==> config.mk <==
export PLATFORM = ihp-sg13g2
export DESIGN_NAME = counter_seq_ctrl
export DESIGN_NICKNAME = d
export VERILOG_FILES = /design/src/rtl/counter_seq_ctrl.sv
export SDC_FILE = /design/constraint.sdc
export NUM_CORES = 1
export LEC_CHECK = 0
export ABC_CLOCK_PERIOD_IN_PS = 1150
export BUFFER_PORTS_ARGS = -buffer_cell sg13g2_buf_2
export CAP_MARGIN = 20
export CORE_AREA = 20 20 83 86
export CTS_BUF_LIST = sg13g2_buf_4
export CTS_CLUSTER_DIAMETER = 150
export DETAILED_ROUTE_END_ITERATION = 10
export DIE_AREA = 0 0 103 106
export PLACE_DENSITY_LB_ADDON = 0.12
export SLEW_MARGIN = 20
export SYNTH_ARGS = -nofsm -noshare
export SYNTH_HDL_FRONTEND = slang
export SYNTH_SLANG_ARGS = --single-unit
==> constraint.sdc <==
create_clock -name clk -period 1.15 [get_ports clk]
set_clock_uncertainty 0.05 [all_clocks]
set_input_delay 0.2875 -clock clk [delete_from_list [all_inputs] [get_ports clk]]
set_output_delay 0.2875 -clock clk [all_outputs]
set_load 0.05 [all_outputs]
==> src/rtl/counter_seq_ctrl.sv <==
// Start/stop sequencer for a WIDTH-bit counter with latched terminal count, one-shot or
// auto-reload modes and a registered done pulse. Optional tick prescaler: COUNTER_PRESCALE_EN.
module counter_seq_ctrl #(
    parameter int WIDTH = 4
`ifdef COUNTER_PRESCALE_EN
    ,
    parameter int PRE_W = 4
`endif
) (
    input  logic             clk,
    input  logic             rst_n,
    input  logic             start,
    input  logic             stop,
    input  logic             mode_auto,
    input  logic [WIDTH-1:0] period,
`ifdef COUNTER_PRESCALE_EN
    input  logic [PRE_W-1:0] prescale,
`endif
    output logic [WIDTH-1:0] q,
    output logic             busy,
    output logic             done,
    output logic [1:0]       state
);

    typedef enum logic [1:0] {
        S_IDLE = 2'b00,
        S_RUN  = 2'b01
    } state_t;

    state_t           r_state;
    state_t           w_state_nxt;
    logic [WIDTH-1:0] r_q;
    logic [WIDTH-1:0] w_q_nxt;
    logic             r_done;
    logic             w_done_nxt;
    logic [WIDTH-1:0] r_period;
    logic             r_mode;
    logic             w_load;
    logic             w_tick;

`ifdef COUNTER_PRESCALE_EN
    logic [PRE_W-1:0] r_pre;
    logic [PRE_W-1:0] r_div;

    assign w_tick = (r_pre == r_div);

    // Prescaler restarts whenever a tick fires, a run is loaded, or the FSM heads to IDLE.
    always_ff @(posedge clk or negedge rst_n) begin
        if (!rst_n) begin
            r_pre <= '0;
            r_div <= '0;
        end else begin
            if (w_load)
                r_div <= prescale;
            if (w_load || w_tick || (w_state_nxt != S_RUN))
                r_pre <= '0;
            else
                r_pre <= r_pre + PRE_W'(1);
        end
    end
`else
    assign w_tick = 1'b1;
`endif

    always_ff @(posedge clk or negedge rst_n) begin
        if (!rst_n) begin
            r_state  <= S_IDLE;
            r_q      <= '0;
            r_done   <= 1'b0;
            r_period <= '0;
            r_mode   <= 1'b0;
        end else begin
            r_state <= w_state_nxt;
            r_q     <= w_q_nxt;
            r_done  <= w_done_nxt;
            if (w_load) begin
                r_period <= period;
                r_mode   <= mode_auto;
            end
        end
    end

    always_comb begin
        w_state_nxt = r_state;
        w_q_nxt     = r_q;
        w_done_nxt  = 1'b0;
        w_load      = 1'b0;
        case (r_state)
            S_IDLE: begin
                if (start && !stop && (period != '0)) begin
                    w_load      = 1'b1;
                    w_q_nxt     = '0;
                    w_state_nxt = S_RUN;
                end
            end
            S_RUN: begin
                // stop outranks a coincident terminal tick, so no done in that case
                if (stop) begin
                    w_state_nxt = S_IDLE;
                end else if (w_tick) begin
                    if (r_q == r_period) begin
                        w_done_nxt = 1'b1;
                        if (r_mode)
                            w_q_nxt = '0;
                        else
                            w_state_nxt = S_IDLE;
                    end else begin
                        w_q_nxt = r_q + WIDTH'(1);
                    end
                end
            end
            default: begin
                w_state_nxt = S_IDLE;
            end
        endcase
    end

    assign q     = r_q;
    assign busy  = (r_state == S_RUN);
    assign done  = r_done;
    assign state = r_state;

endmodule

==> impl_metrics.env, run 1 <==
export IMPL_netlist_instances=55
export IMPL_maxCapViolations=0
export IMPL_grtUsagemetal2=0.0736
export IMPL_grt_pass1_wl_um=3300
export IMPL_wl_metal2_um=1020
export IMPL_pwr_share_comb=0.334
export IMPL_layout_nets=91
export IMPL_vias=458
export IMPL_routed_wl_um=2060
export IMPL_critPathTopFamily="buffers and inverters"
export IMPL_drt_pass1_iterations=4
export IMPL_netlist_cell_type_count=18
export IMPL_critPathKind="flip-flop to primary output"
export IMPL_synth_area_top_cells="dfrbpq_1 52%, mux2_1 12%, xnor2_1 5.6%, nand3_1 4.4%, o21ai_1 4.4%"
export IMPL_crit_chain="buf_1 -> buf_2"
export IMPL_antenna_found_initial=0
export IMPL_hold_buffers=0
export IMPL_drv_fanout=0
export IMPL_hpwl_um=1680
export IMPL_reg2reg_slack_ps=180
export IMPL_clkLatencyLatePin_ps=170
export IMPL_finalHoldViolCount=0
export IMPL_sw_frac_of_total=0.295
export IMPL_core_area_mm2=0.00377
export IMPL_start_util=0.274
export IMPL_synth_nets=64
export IMPL_whs_ps=254
export IMPL_portBuffers=15
export IMPL_grt_total_usage=0.0293
export IMPL_hp_start="mode_auto"
export IMPL_yosys_area_top_type="dfrbpq_1"
export IMPL_ys_warn_count=1
export IMPL_place_congestion=0.506
export IMPL_dr_first_iter_drc_count=12
export IMPL_clkTransAtPathRegs_ps=40
export IMPL_wl_metal3_um=1010
export IMPL_drive_gt1_frac=0.272
export IMPL_die_w_um=103
export IMPL_ant_nets=0
export IMPL_max_freq_mhz=975
export IMPL_slew_violations=0
export IMPL_clockBufferDepth=2
export IMPL_clkPwrFrac=0.139
export IMPL_post_drt_wl_per_cell_um=25.4
export IMPL_metal3_usage=0.0474
export IMPL_worstHoldPathCells=2
export IMPL_outcome="completed"
export IMPL_tightestPinTransition_ps=175
export IMPL_n_tap_cell=0
export IMPL_seqPwrFrac=0.527
export IMPL_yosysSeqAreaShare=0.522
export IMPL_num_io_pins=17
export IMPL_cts_made_buffers=3
export IMPL_setup_violations=0
export IMPL_min_to="r_mode"
export IMPL_post_route_drc_count=0
export IMPL_place_inst=77
export IMPL_syn_area_per_cell_um2=18.8
export IMPL_p_switching_mw=0.391
export IMPL_hp_class="input pin to flip-flop"
export IMPL_finalNonFillerCells=81
export IMPL_cts_root_buffer="buf_4"
export IMPL_required_ps=810
export IMPL_p_per_area_mw_per_mm2=1040
export IMPL_worst_r2r_cell_count=4
export IMPL_syn2layout_area_growth_pct=23.9
export IMPL_rows=16
export IMPL_final_period_utilization=0.892
export IMPL_setup_worst_path_end_class="primary output"
export IMPL_cts_sinks=11
export IMPL_synth_top_cell_area_share=0.522
export IMPL_r2r_start="q[3]"
export IMPL_multi_input_area_um2=452
export IMPL_worst_path_buf_inv=2
export IMPL_grt_pass1_vias=479
export IMPL_vdd_drop_max_mv=3.85
export IMPL_stdcell_area_mm2=0.00128
export IMPL_die_h_um=106
export IMPL_grt_setup_unrepaired="no"
export IMPL_cts_tree="built"
export IMPL_grt_ovfl_total=0
export IMPL_htreeDepth=1
export IMPL_p_int_mw=0.934
export IMPL_postCtsSetupBuffers=0
export IMPL_routed_via_density=5.65
export IMPL_metal4_length_um=25
export IMPL_regArea_um2=539
export IMPL_antenna_cells=0
export IMPL_slowest_stage="dfrbpq_1"
export IMPL_ys_ff_latch=11
export IMPL_dpl_instance_area_mm2=0.00123
export IMPL_r2r_end="q[0]"
export IMPL_cts_resized=0
export IMPL_critical_path_max_stage_delay_ps=200
export IMPL_critPathArrivalTime_ps=690
export IMPL_cp_max_fo=6
export IMPL_p_leak_nw=161
export IMPL_busiest_layer="Metal2"
export IMPL_fillers=254
export IMPL_grt_max_degree=7
export IMPL_min_period_ps=1030
export IMPL_crit_path_start_kind="flip-flop"
export IMPL_use_metal4=0
export IMPL_tns_ps=0
export IMPL_netlist_area_mm2=0.00103
export IMPL_max_slew_margin=0.930
export IMPL_die_area_mm2=0.0109
-- how the worst max path moves through the flow --
stage / from / to / slack (ps) / cells past startpoint
after global routing: q[0] / q[0] / 70 / 2
after detailed placement: period[2] / q[1] / 60 / 6
after CTS: q[0] / q[0] / 110 / 2
after floorplan: q[0] / state[0] / 90 / 4
final: q[0] / q[0] / 120 / 2
after global placement: period[2] / q[1] / 60 / 6
-- stage by stage --
stage | setup WS [ps] | power [mW] | utilization
after floorplan | 89.1 | 1.01 | -
after global placement | 59.4 | 1.16 | 0.326
after detailed placement | 60.2 | 1.16 | 0.326
after CTS | 109 | 1.34 | 0.339
after global routing | 68.3 | 1.40 | 0.339
final | 124 | 1.33 | 0.339
-- layout by cell type, fill, tap and decap left out --
master    count
a21oi_2       1
tielo         1
buf_8         1
nand2_1       5
mux2_2        1
inv_1         2
nand2b_1      1
mux2_1        7
dfrbpq_1     11
xnor2_1       4
buf_4         3
or3_1         1
or4_1         1
buf_2        16
and4_1        1
o21ai_1       5
buf_1         8
nor2_1        6
nand3_1       5
nand4_1       1
-- power groups by stage --
stage / logic, mW / registers, mW / clock network (mW)
finish: 0.442 / 0.699 / 0.184
CTS: 0.451 / 0.702 / 0.191
global route: 0.483 / 0.712 / 0.209
detailed placement: 0.448 / 0.707 / 0
global placement: 0.450 / 0.709 / 0
floorplan: 0.194 / 0.815 / 0
-- worst register-to-register path, stage delays in order (launching register included) --
cell      delay [ps]
dfrbpq_1         230
xnor2_1          130
and4_1           210
a21oi_2          110
o21ai_1          110
-- sequential cells by signal, summed over array words and instances (netlist names) --
register,flops
state,1
done,1
q,4
r_mode,1
r_period,4
-- synth_stat cells (all sizes together) --
cell / count
nand4: 1
or3: 1
buf: 3
mux2: 8
a21oi: 1
tielo: 1
nor2: 6
xnor2: 4
inv: 1
nand3: 5
dfrbpq: 11
nand2b: 1
o21ai: 5
and4: 1
or4: 1
nand2: 5
-- metal layers --
layer | part of all wire | vias up
Metal1 | - | 249
Metal3 | 0.49 | 6
Metal2 | 0.50 | 203
Metal4 | 0.012 | 0
Metal5 | 0 | -
-- cell type report --
| type | count | area share |
|---|---|---|
| clock buffer | 3 | 0.0340 |
| clock inverter | 1 | 0.00426 |
| inverter | 1 | 0.00426 |
| multi-input combinational | 39 | 0.353 |
| sequential | 11 | 0.421 |
| tie | 1 | 0.00567 |
| timing repair buffer | 25 | 0.177 |
-- cells by family after synthesis --
group,synth area share
simple gates,0.181
buf+inv,0.0334
xor+xnor,0.0562
mux,0.142
other cells,0.00703
compound gates,0.0580
flops,0.522
No activity file was read; power rests on OpenSTA's default activity.
==> inputs of run 2 (changes only) <==
--- a/config.mk
+++ b/config.mk
@@ -9,12 +9,12 @@
 export BUFFER_PORTS_ARGS = -buffer_cell sg13g2_buf_2
 export CAP_MARGIN = 20
 export CORE_AREA = 20 20 83 86
-export CTS_BUF_LIST = sg13g2_buf_4
+export CTS_BUF_LIST = sg13g2_buf_4 sg13g2_buf_8
 export CTS_CLUSTER_DIAMETER = 150
 export DETAILED_ROUTE_END_ITERATION = 10
 export DIE_AREA = 0 0 103 106
 export PLACE_DENSITY_LB_ADDON = 0.12
-export SLEW_MARGIN = 20
+export RECOVER_POWER = 25
 export SYNTH_ARGS = -nofsm -noshare
 export SYNTH_HDL_FRONTEND = slang
 export SYNTH_SLANG_ARGS = --single-unit
==> impl_metrics.env, run 2 (synthesis results as in run 1) <==
export IMPL_wl_metal2_um=1010
export IMPL_syn2layout_area_growth_pct=23.5
export IMPL_required_ps=810
export IMPL_cp_max_fo=6
export IMPL_dpl_instance_area_mm2=0.00123
export IMPL_dr_first_iter_drc_count=12
export IMPL_vdd_drop_max_mv=3.85
export IMPL_cts_sinks=11
export IMPL_crit_chain="buf_1 -> buf_2"
export IMPL_critPathKind="flip-flop to primary output"
export IMPL_slowest_stage="dfrbpq_1"
export IMPL_cts_tree="built"
export IMPL_wl_metal3_um=1010
export IMPL_maxCapViolations=0
export IMPL_finalNonFillerCells=81
export IMPL_stdcell_area_mm2=0.00128
export IMPL_metal4_length_um=25
export IMPL_ant_nets=0
export IMPL_post_route_drc_count=0
export IMPL_cts_root_buffer="buf_4"
export IMPL_p_int_mw=0.933
export IMPL_clockBufferDepth=2
export IMPL_htreeDepth=1
export IMPL_grt_ovfl_total=0
export IMPL_tightestPinTransition_ps=175
export IMPL_min_period_ps=1030
export IMPL_start_util=0.274
export IMPL_hold_buffers=0
export IMPL_place_ws_ps=60.2
export IMPL_critical_path_max_stage_delay_ps=200
export IMPL_routed_wl_um=2050
export IMPL_clkLatencyLatePin_ps=170
export IMPL_setup_worst_path_end_class="primary output"
export IMPL_grt_pass1_wl_um=3300
export IMPL_fillers=255
export IMPL_place_inst=77
export IMPL_grt_max_degree=7
export IMPL_final_cell_mix="14 x buf_2, 11 x dfrbpq_1, 10 x buf_1"
export IMPL_max_freq_mhz=975
export IMPL_p_per_area_mw_per_mm2=1040
export IMPL_drv_fanout=0
export IMPL_p_leak_nw=161
export IMPL_sw_frac_of_total=0.295
export IMPL_outcome="completed"
export IMPL_drt_pass1_iterations=4
export IMPL_cts_made_buffers=3
export IMPL_hpwl_um=1680
export IMPL_crit_path_start_kind="flip-flop"
export IMPL_antenna_found_initial=0
export IMPL_p_switching_mw=0.391
export IMPL_drive_gt1_frac=0.247
export IMPL_clkPwrFrac=0.139
export IMPL_portBuffers=15
export IMPL_grt_pass1_vias=479
export IMPL_die_area_mm2=0.0109
export IMPL_finalHoldViolCount=0
export IMPL_pwr_share_comb=0.333
export IMPL_seqPwrFrac=0.527
export IMPL_hp_class="input pin to flip-flop"
export IMPL_tns_ps=0
export IMPL_num_io_pins=17
export IMPL_final_period_utilization=0.892
export IMPL_post_drt_wl_per_cell_um=25.3
export IMPL_place_congestion=0.506
export IMPL_layout_nets=91
export IMPL_die_w_um=103
export IMPL_slew_violations=0
export IMPL_setup_violations=0
export IMPL_critPathArrivalTime_ps=690
export IMPL_die_h_um=106
export IMPL_routed_via_density=5.68
export IMPL_layout_commonest_cell="buf_2"
export IMPL_vias=460
export IMPL_grt_setup_unrepaired="no"
export IMPL_cts_resized=0
export IMPL_whs_ps=254
export IMPL_clkTransAtPathRegs_ps=40
export IMPL_core_area_mm2=0.00377
export IMPL_rows=16
export IMPL_n_tap_cell=0
export IMPL_postCtsSetupBuffers=0
export IMPL_max_slew_margin=0.930
export IMPL_antenna_cells=0
export IMPL_grt_total_usage=0.0293
export IMPL_setup_ws_ps=124
[run 2: path summary, 6_finish.rpt]
kind / from / to / slack (ps) / cells after the start
max: q[0] / q[0] / 120 / 2
max in group asynchronous: rst_n / done / 460 / 2
min in group asynchronous: rst_n / r_period[2] / 360 / 1
min reg2reg: r_period[2] / r_period[2] / 280 / 1
max reg2reg: q[3] / q[0] / 180 / 4
min: mode_auto / r_mode / 250 / 2
[run 2: worst max-delay path, delay by kind of cell, from the launching register on]
kind / cells / cell delay (ps)
buf+inv: 2 / 320
flops: 1 / 200
[run 2: power by group through the flow]
stage	clock network [mW]	logic, mW	registers [mW]
2_1_floorplan	0	0.194	0.815
3_3_place_gp	0	0.450	0.709
3_5_place_dp	0	0.448	0.707
4_1_cts	0.191	0.451	0.702
5_1_grt	0.209	0.482	0.712
6_report	0.184	0.442	0.698
[run 2: area by class of cell]
type | count | area, um^2 | share of cell area
Sequential cell | 11 | 539 | 0.422
Multi-Input combinational cell | 39 | 452 | 0.354
Timing Repair Buffer | 25 | 223 | 0.175
Clock buffer | 3 | 43.5 | 0.0341
Tie cell | 1 | 7.26 | 0.00569
Clock inverter | 1 | 5.44 | 0.00427
Inverter | 1 | 5.44 | 0.00427
[run 2: metal layers]
layer | GRT usage | vias up | part of all wire
Metal1 | - | 250 | -
Metal2 | 0.0736 | 204 | 0.49
Metal3 | 0.0474 | 6 | 0.49
Metal4 | 0 | 0 | 0.012
Metal5 | 0 | - | 0
[run 2: through the flow]
stage	power, mW	util
2_1_floorplan	1.01	-
6_report	1.32	0.338
3_5_place_dp	1.16	0.326
3_3_place_gp	1.16	0.326
5_1_grt	1.40	0.338
4_1_cts	1.34	0.339
==> inputs of run 3 (changes only) <==
--- a/config.mk
+++ b/config.mk
@@ -6,11 +6,12 @@
 export NUM_CORES = 1
 export LEC_CHECK = 0
 export ABC_CLOCK_PERIOD_IN_PS = 1150
-export BUFFER_PORTS_ARGS = -buffer_cell sg13g2_buf_2
+export BUFFER_PORTS_ARGS = -buffer_cell sg13g2_buf_4
 export CAP_MARGIN = 20
 export CORE_AREA = 20 20 83 86
 export CTS_BUF_LIST = sg13g2_buf_4 sg13g2_buf_8
 export CTS_CLUSTER_DIAMETER = 150
+export CTS_CLUSTER_SIZE = 4
 export DETAILED_ROUTE_END_ITERATION = 10
 export DIE_AREA = 0 0 103 106
 export PLACE_DENSITY_LB_ADDON = 0.12
==> impl_metrics.env, run 3 (synthesis results as in run 1) <==
export IMPL_p_leak_nw=160
export IMPL_required_ps=810
export IMPL_ant_nets=0
export IMPL_grt_ovfl_total=0
export IMPL_cts_resized=0
export IMPL_die_w_um=103
export IMPL_min_period_ps=1030
export IMPL_critPathKind="flip-flop to primary output"
export IMPL_syn2layout_area_growth_pct=30.2
export IMPL_cts_root_buffer="buf_4"
export IMPL_finalHoldViolCount=0
export IMPL_final_period_utilization=0.895
export IMPL_grt_pass1_wl_um=3130
export IMPL_routed_via_density=5.50
export IMPL_die_h_um=106
export IMPL_setup_violations=0
export IMPL_htreeDepth=1
export IMPL_place_inst=76
export IMPL_place_congestion=0.496
export IMPL_clkLatencyLatePin_ps=170
export IMPL_hpwl_um=1670
export IMPL_core_area_mm2=0.00377
export IMPL_rows=16
export IMPL_vias=440
export IMPL_place_ws_ps=42.8
export IMPL_slew_violations=0
export IMPL_grt_pass1_vias=477
export IMPL_layout_commonest_cell="buf_4"
export IMPL_wl_metal3_um=992
export IMPL_start_util=0.274
export IMPL_tns_ps=0
export IMPL_cts_made_buffers=3
export IMPL_n_tap_cell=0
export IMPL_antenna_found_initial=0
export IMPL_setup_worst_path_end_class="primary output"
export IMPL_postCtsSetupBuffers=0
export IMPL_vdd_drop_max_mv=4.94
export IMPL_clkTransAtPathRegs_ps=40
export IMPL_tightestPinTransition_ps=185
export IMPL_grt_max_degree=8
export IMPL_setup_ws_ps=121
export IMPL_whs_ps=259
export IMPL_cts_tree="built"
export IMPL_die_area_mm2=0.0109
export IMPL_critPathArrivalTime_ps=690
export IMPL_routed_wl_um=2030
export IMPL_crit_path_start_kind="flip-flop"
export IMPL_portBuffers=15
export IMPL_num_io_pins=17
export IMPL_cts_sinks=11
export IMPL_post_route_drc_count=0
export IMPL_clockBufferDepth=2
export IMPL_drv_fanout=0
export IMPL_max_freq_mhz=972
export IMPL_max_slew_margin=0.926
export IMPL_layout_nets=90
export IMPL_cp_max_fo=6
export IMPL_antenna_cells=0
export IMPL_finalNonFillerCells=80
export IMPL_outcome="completed"
export IMPL_metal4_length_um=2
export IMPL_drive_gt1_frac=0.250
export IMPL_dr_first_iter_drc_count=12
export IMPL_wl_metal2_um=1040
export IMPL_grt_setup_unrepaired="no"
export IMPL_hp_class="input pin to flip-flop"
export IMPL_maxCapViolations=0
export IMPL_fillers=245
export IMPL_final_cell_mix="17 x buf_4, 11 x dfrbpq_1, 9 x buf_1"
export IMPL_grt_total_usage=0.0277
export IMPL_post_drt_wl_per_cell_um=25.4
export IMPL_p_per_area_mw_per_mm2=1010
export IMPL_hold_buffers=0
export IMPL_drt_pass1_iterations=3
## run 3: changes by cell type in the layout (fill, tap and decap cells not counted), sizes merged
cell  before  now
buf       28   27
## run 3: path summary, 6_finish.rpt
kind                                     to  slack (ps)  cells after the start        start
worst max-delay path                   q[0]         120                      2         q[0]
worst min-delay path                 r_mode         260                      2    mode_auto
worst max register to register         q[2]         200                      4         q[3]
worst min register to register  r_period[2]         280                      1  r_period[2]
max in group asynchronous              q[2]         440                      2        rst_n
min in group asynchronous            r_mode         380                      1        rst_n
## run 3: where the power goes
part | internal (mW) | total, mW | switching, mW
Sequential | 0.652 | 0.699 | 0.0461
Clock | 0.0985 | 0.182 | 0.0838
Combinational | 0.213 | 0.476 | 0.263
Total | 0.964 | 1.36 | 0.393
## run 3: per-stage QoR
step	util	power (mW)	area (um^2)
floorplan	-	1.01	1030
global placement	0.345	1.19	1300
detailed placement	0.345	1.19	1300
CTS	0.358	1.38	1350
global route	0.356	1.42	1340
finish	0.356	1.36	1340
## run 3: per-layer routing
layer | global-route usage | up-vias | share of wire
Metal1 | - | 246 | -
Metal2 | 0.0671 | 192 | 0.51
Metal3 | 0.0467 | 2 | 0.49
Metal4 | 0 | 0 | 0.00098
Metal5 | 0 | - | 0
## run 3: critical path, cell delays in order (launching register included)
cell and delay [ps]:
dfrbpq_1 200, buf_1 150, buf_4 170
## run 3: area by class of cell
cell class              count  area (um^2)  area share
clock buffers               3         43.5      0.0324
clock inverters             1         5.44     0.00405
inverters                   1         5.44     0.00405
multi-input cells          39          452       0.336
flip-flops and latches     11          539       0.401
tie cells                   1         7.26     0.00540
repair buffers             24          292       0.217
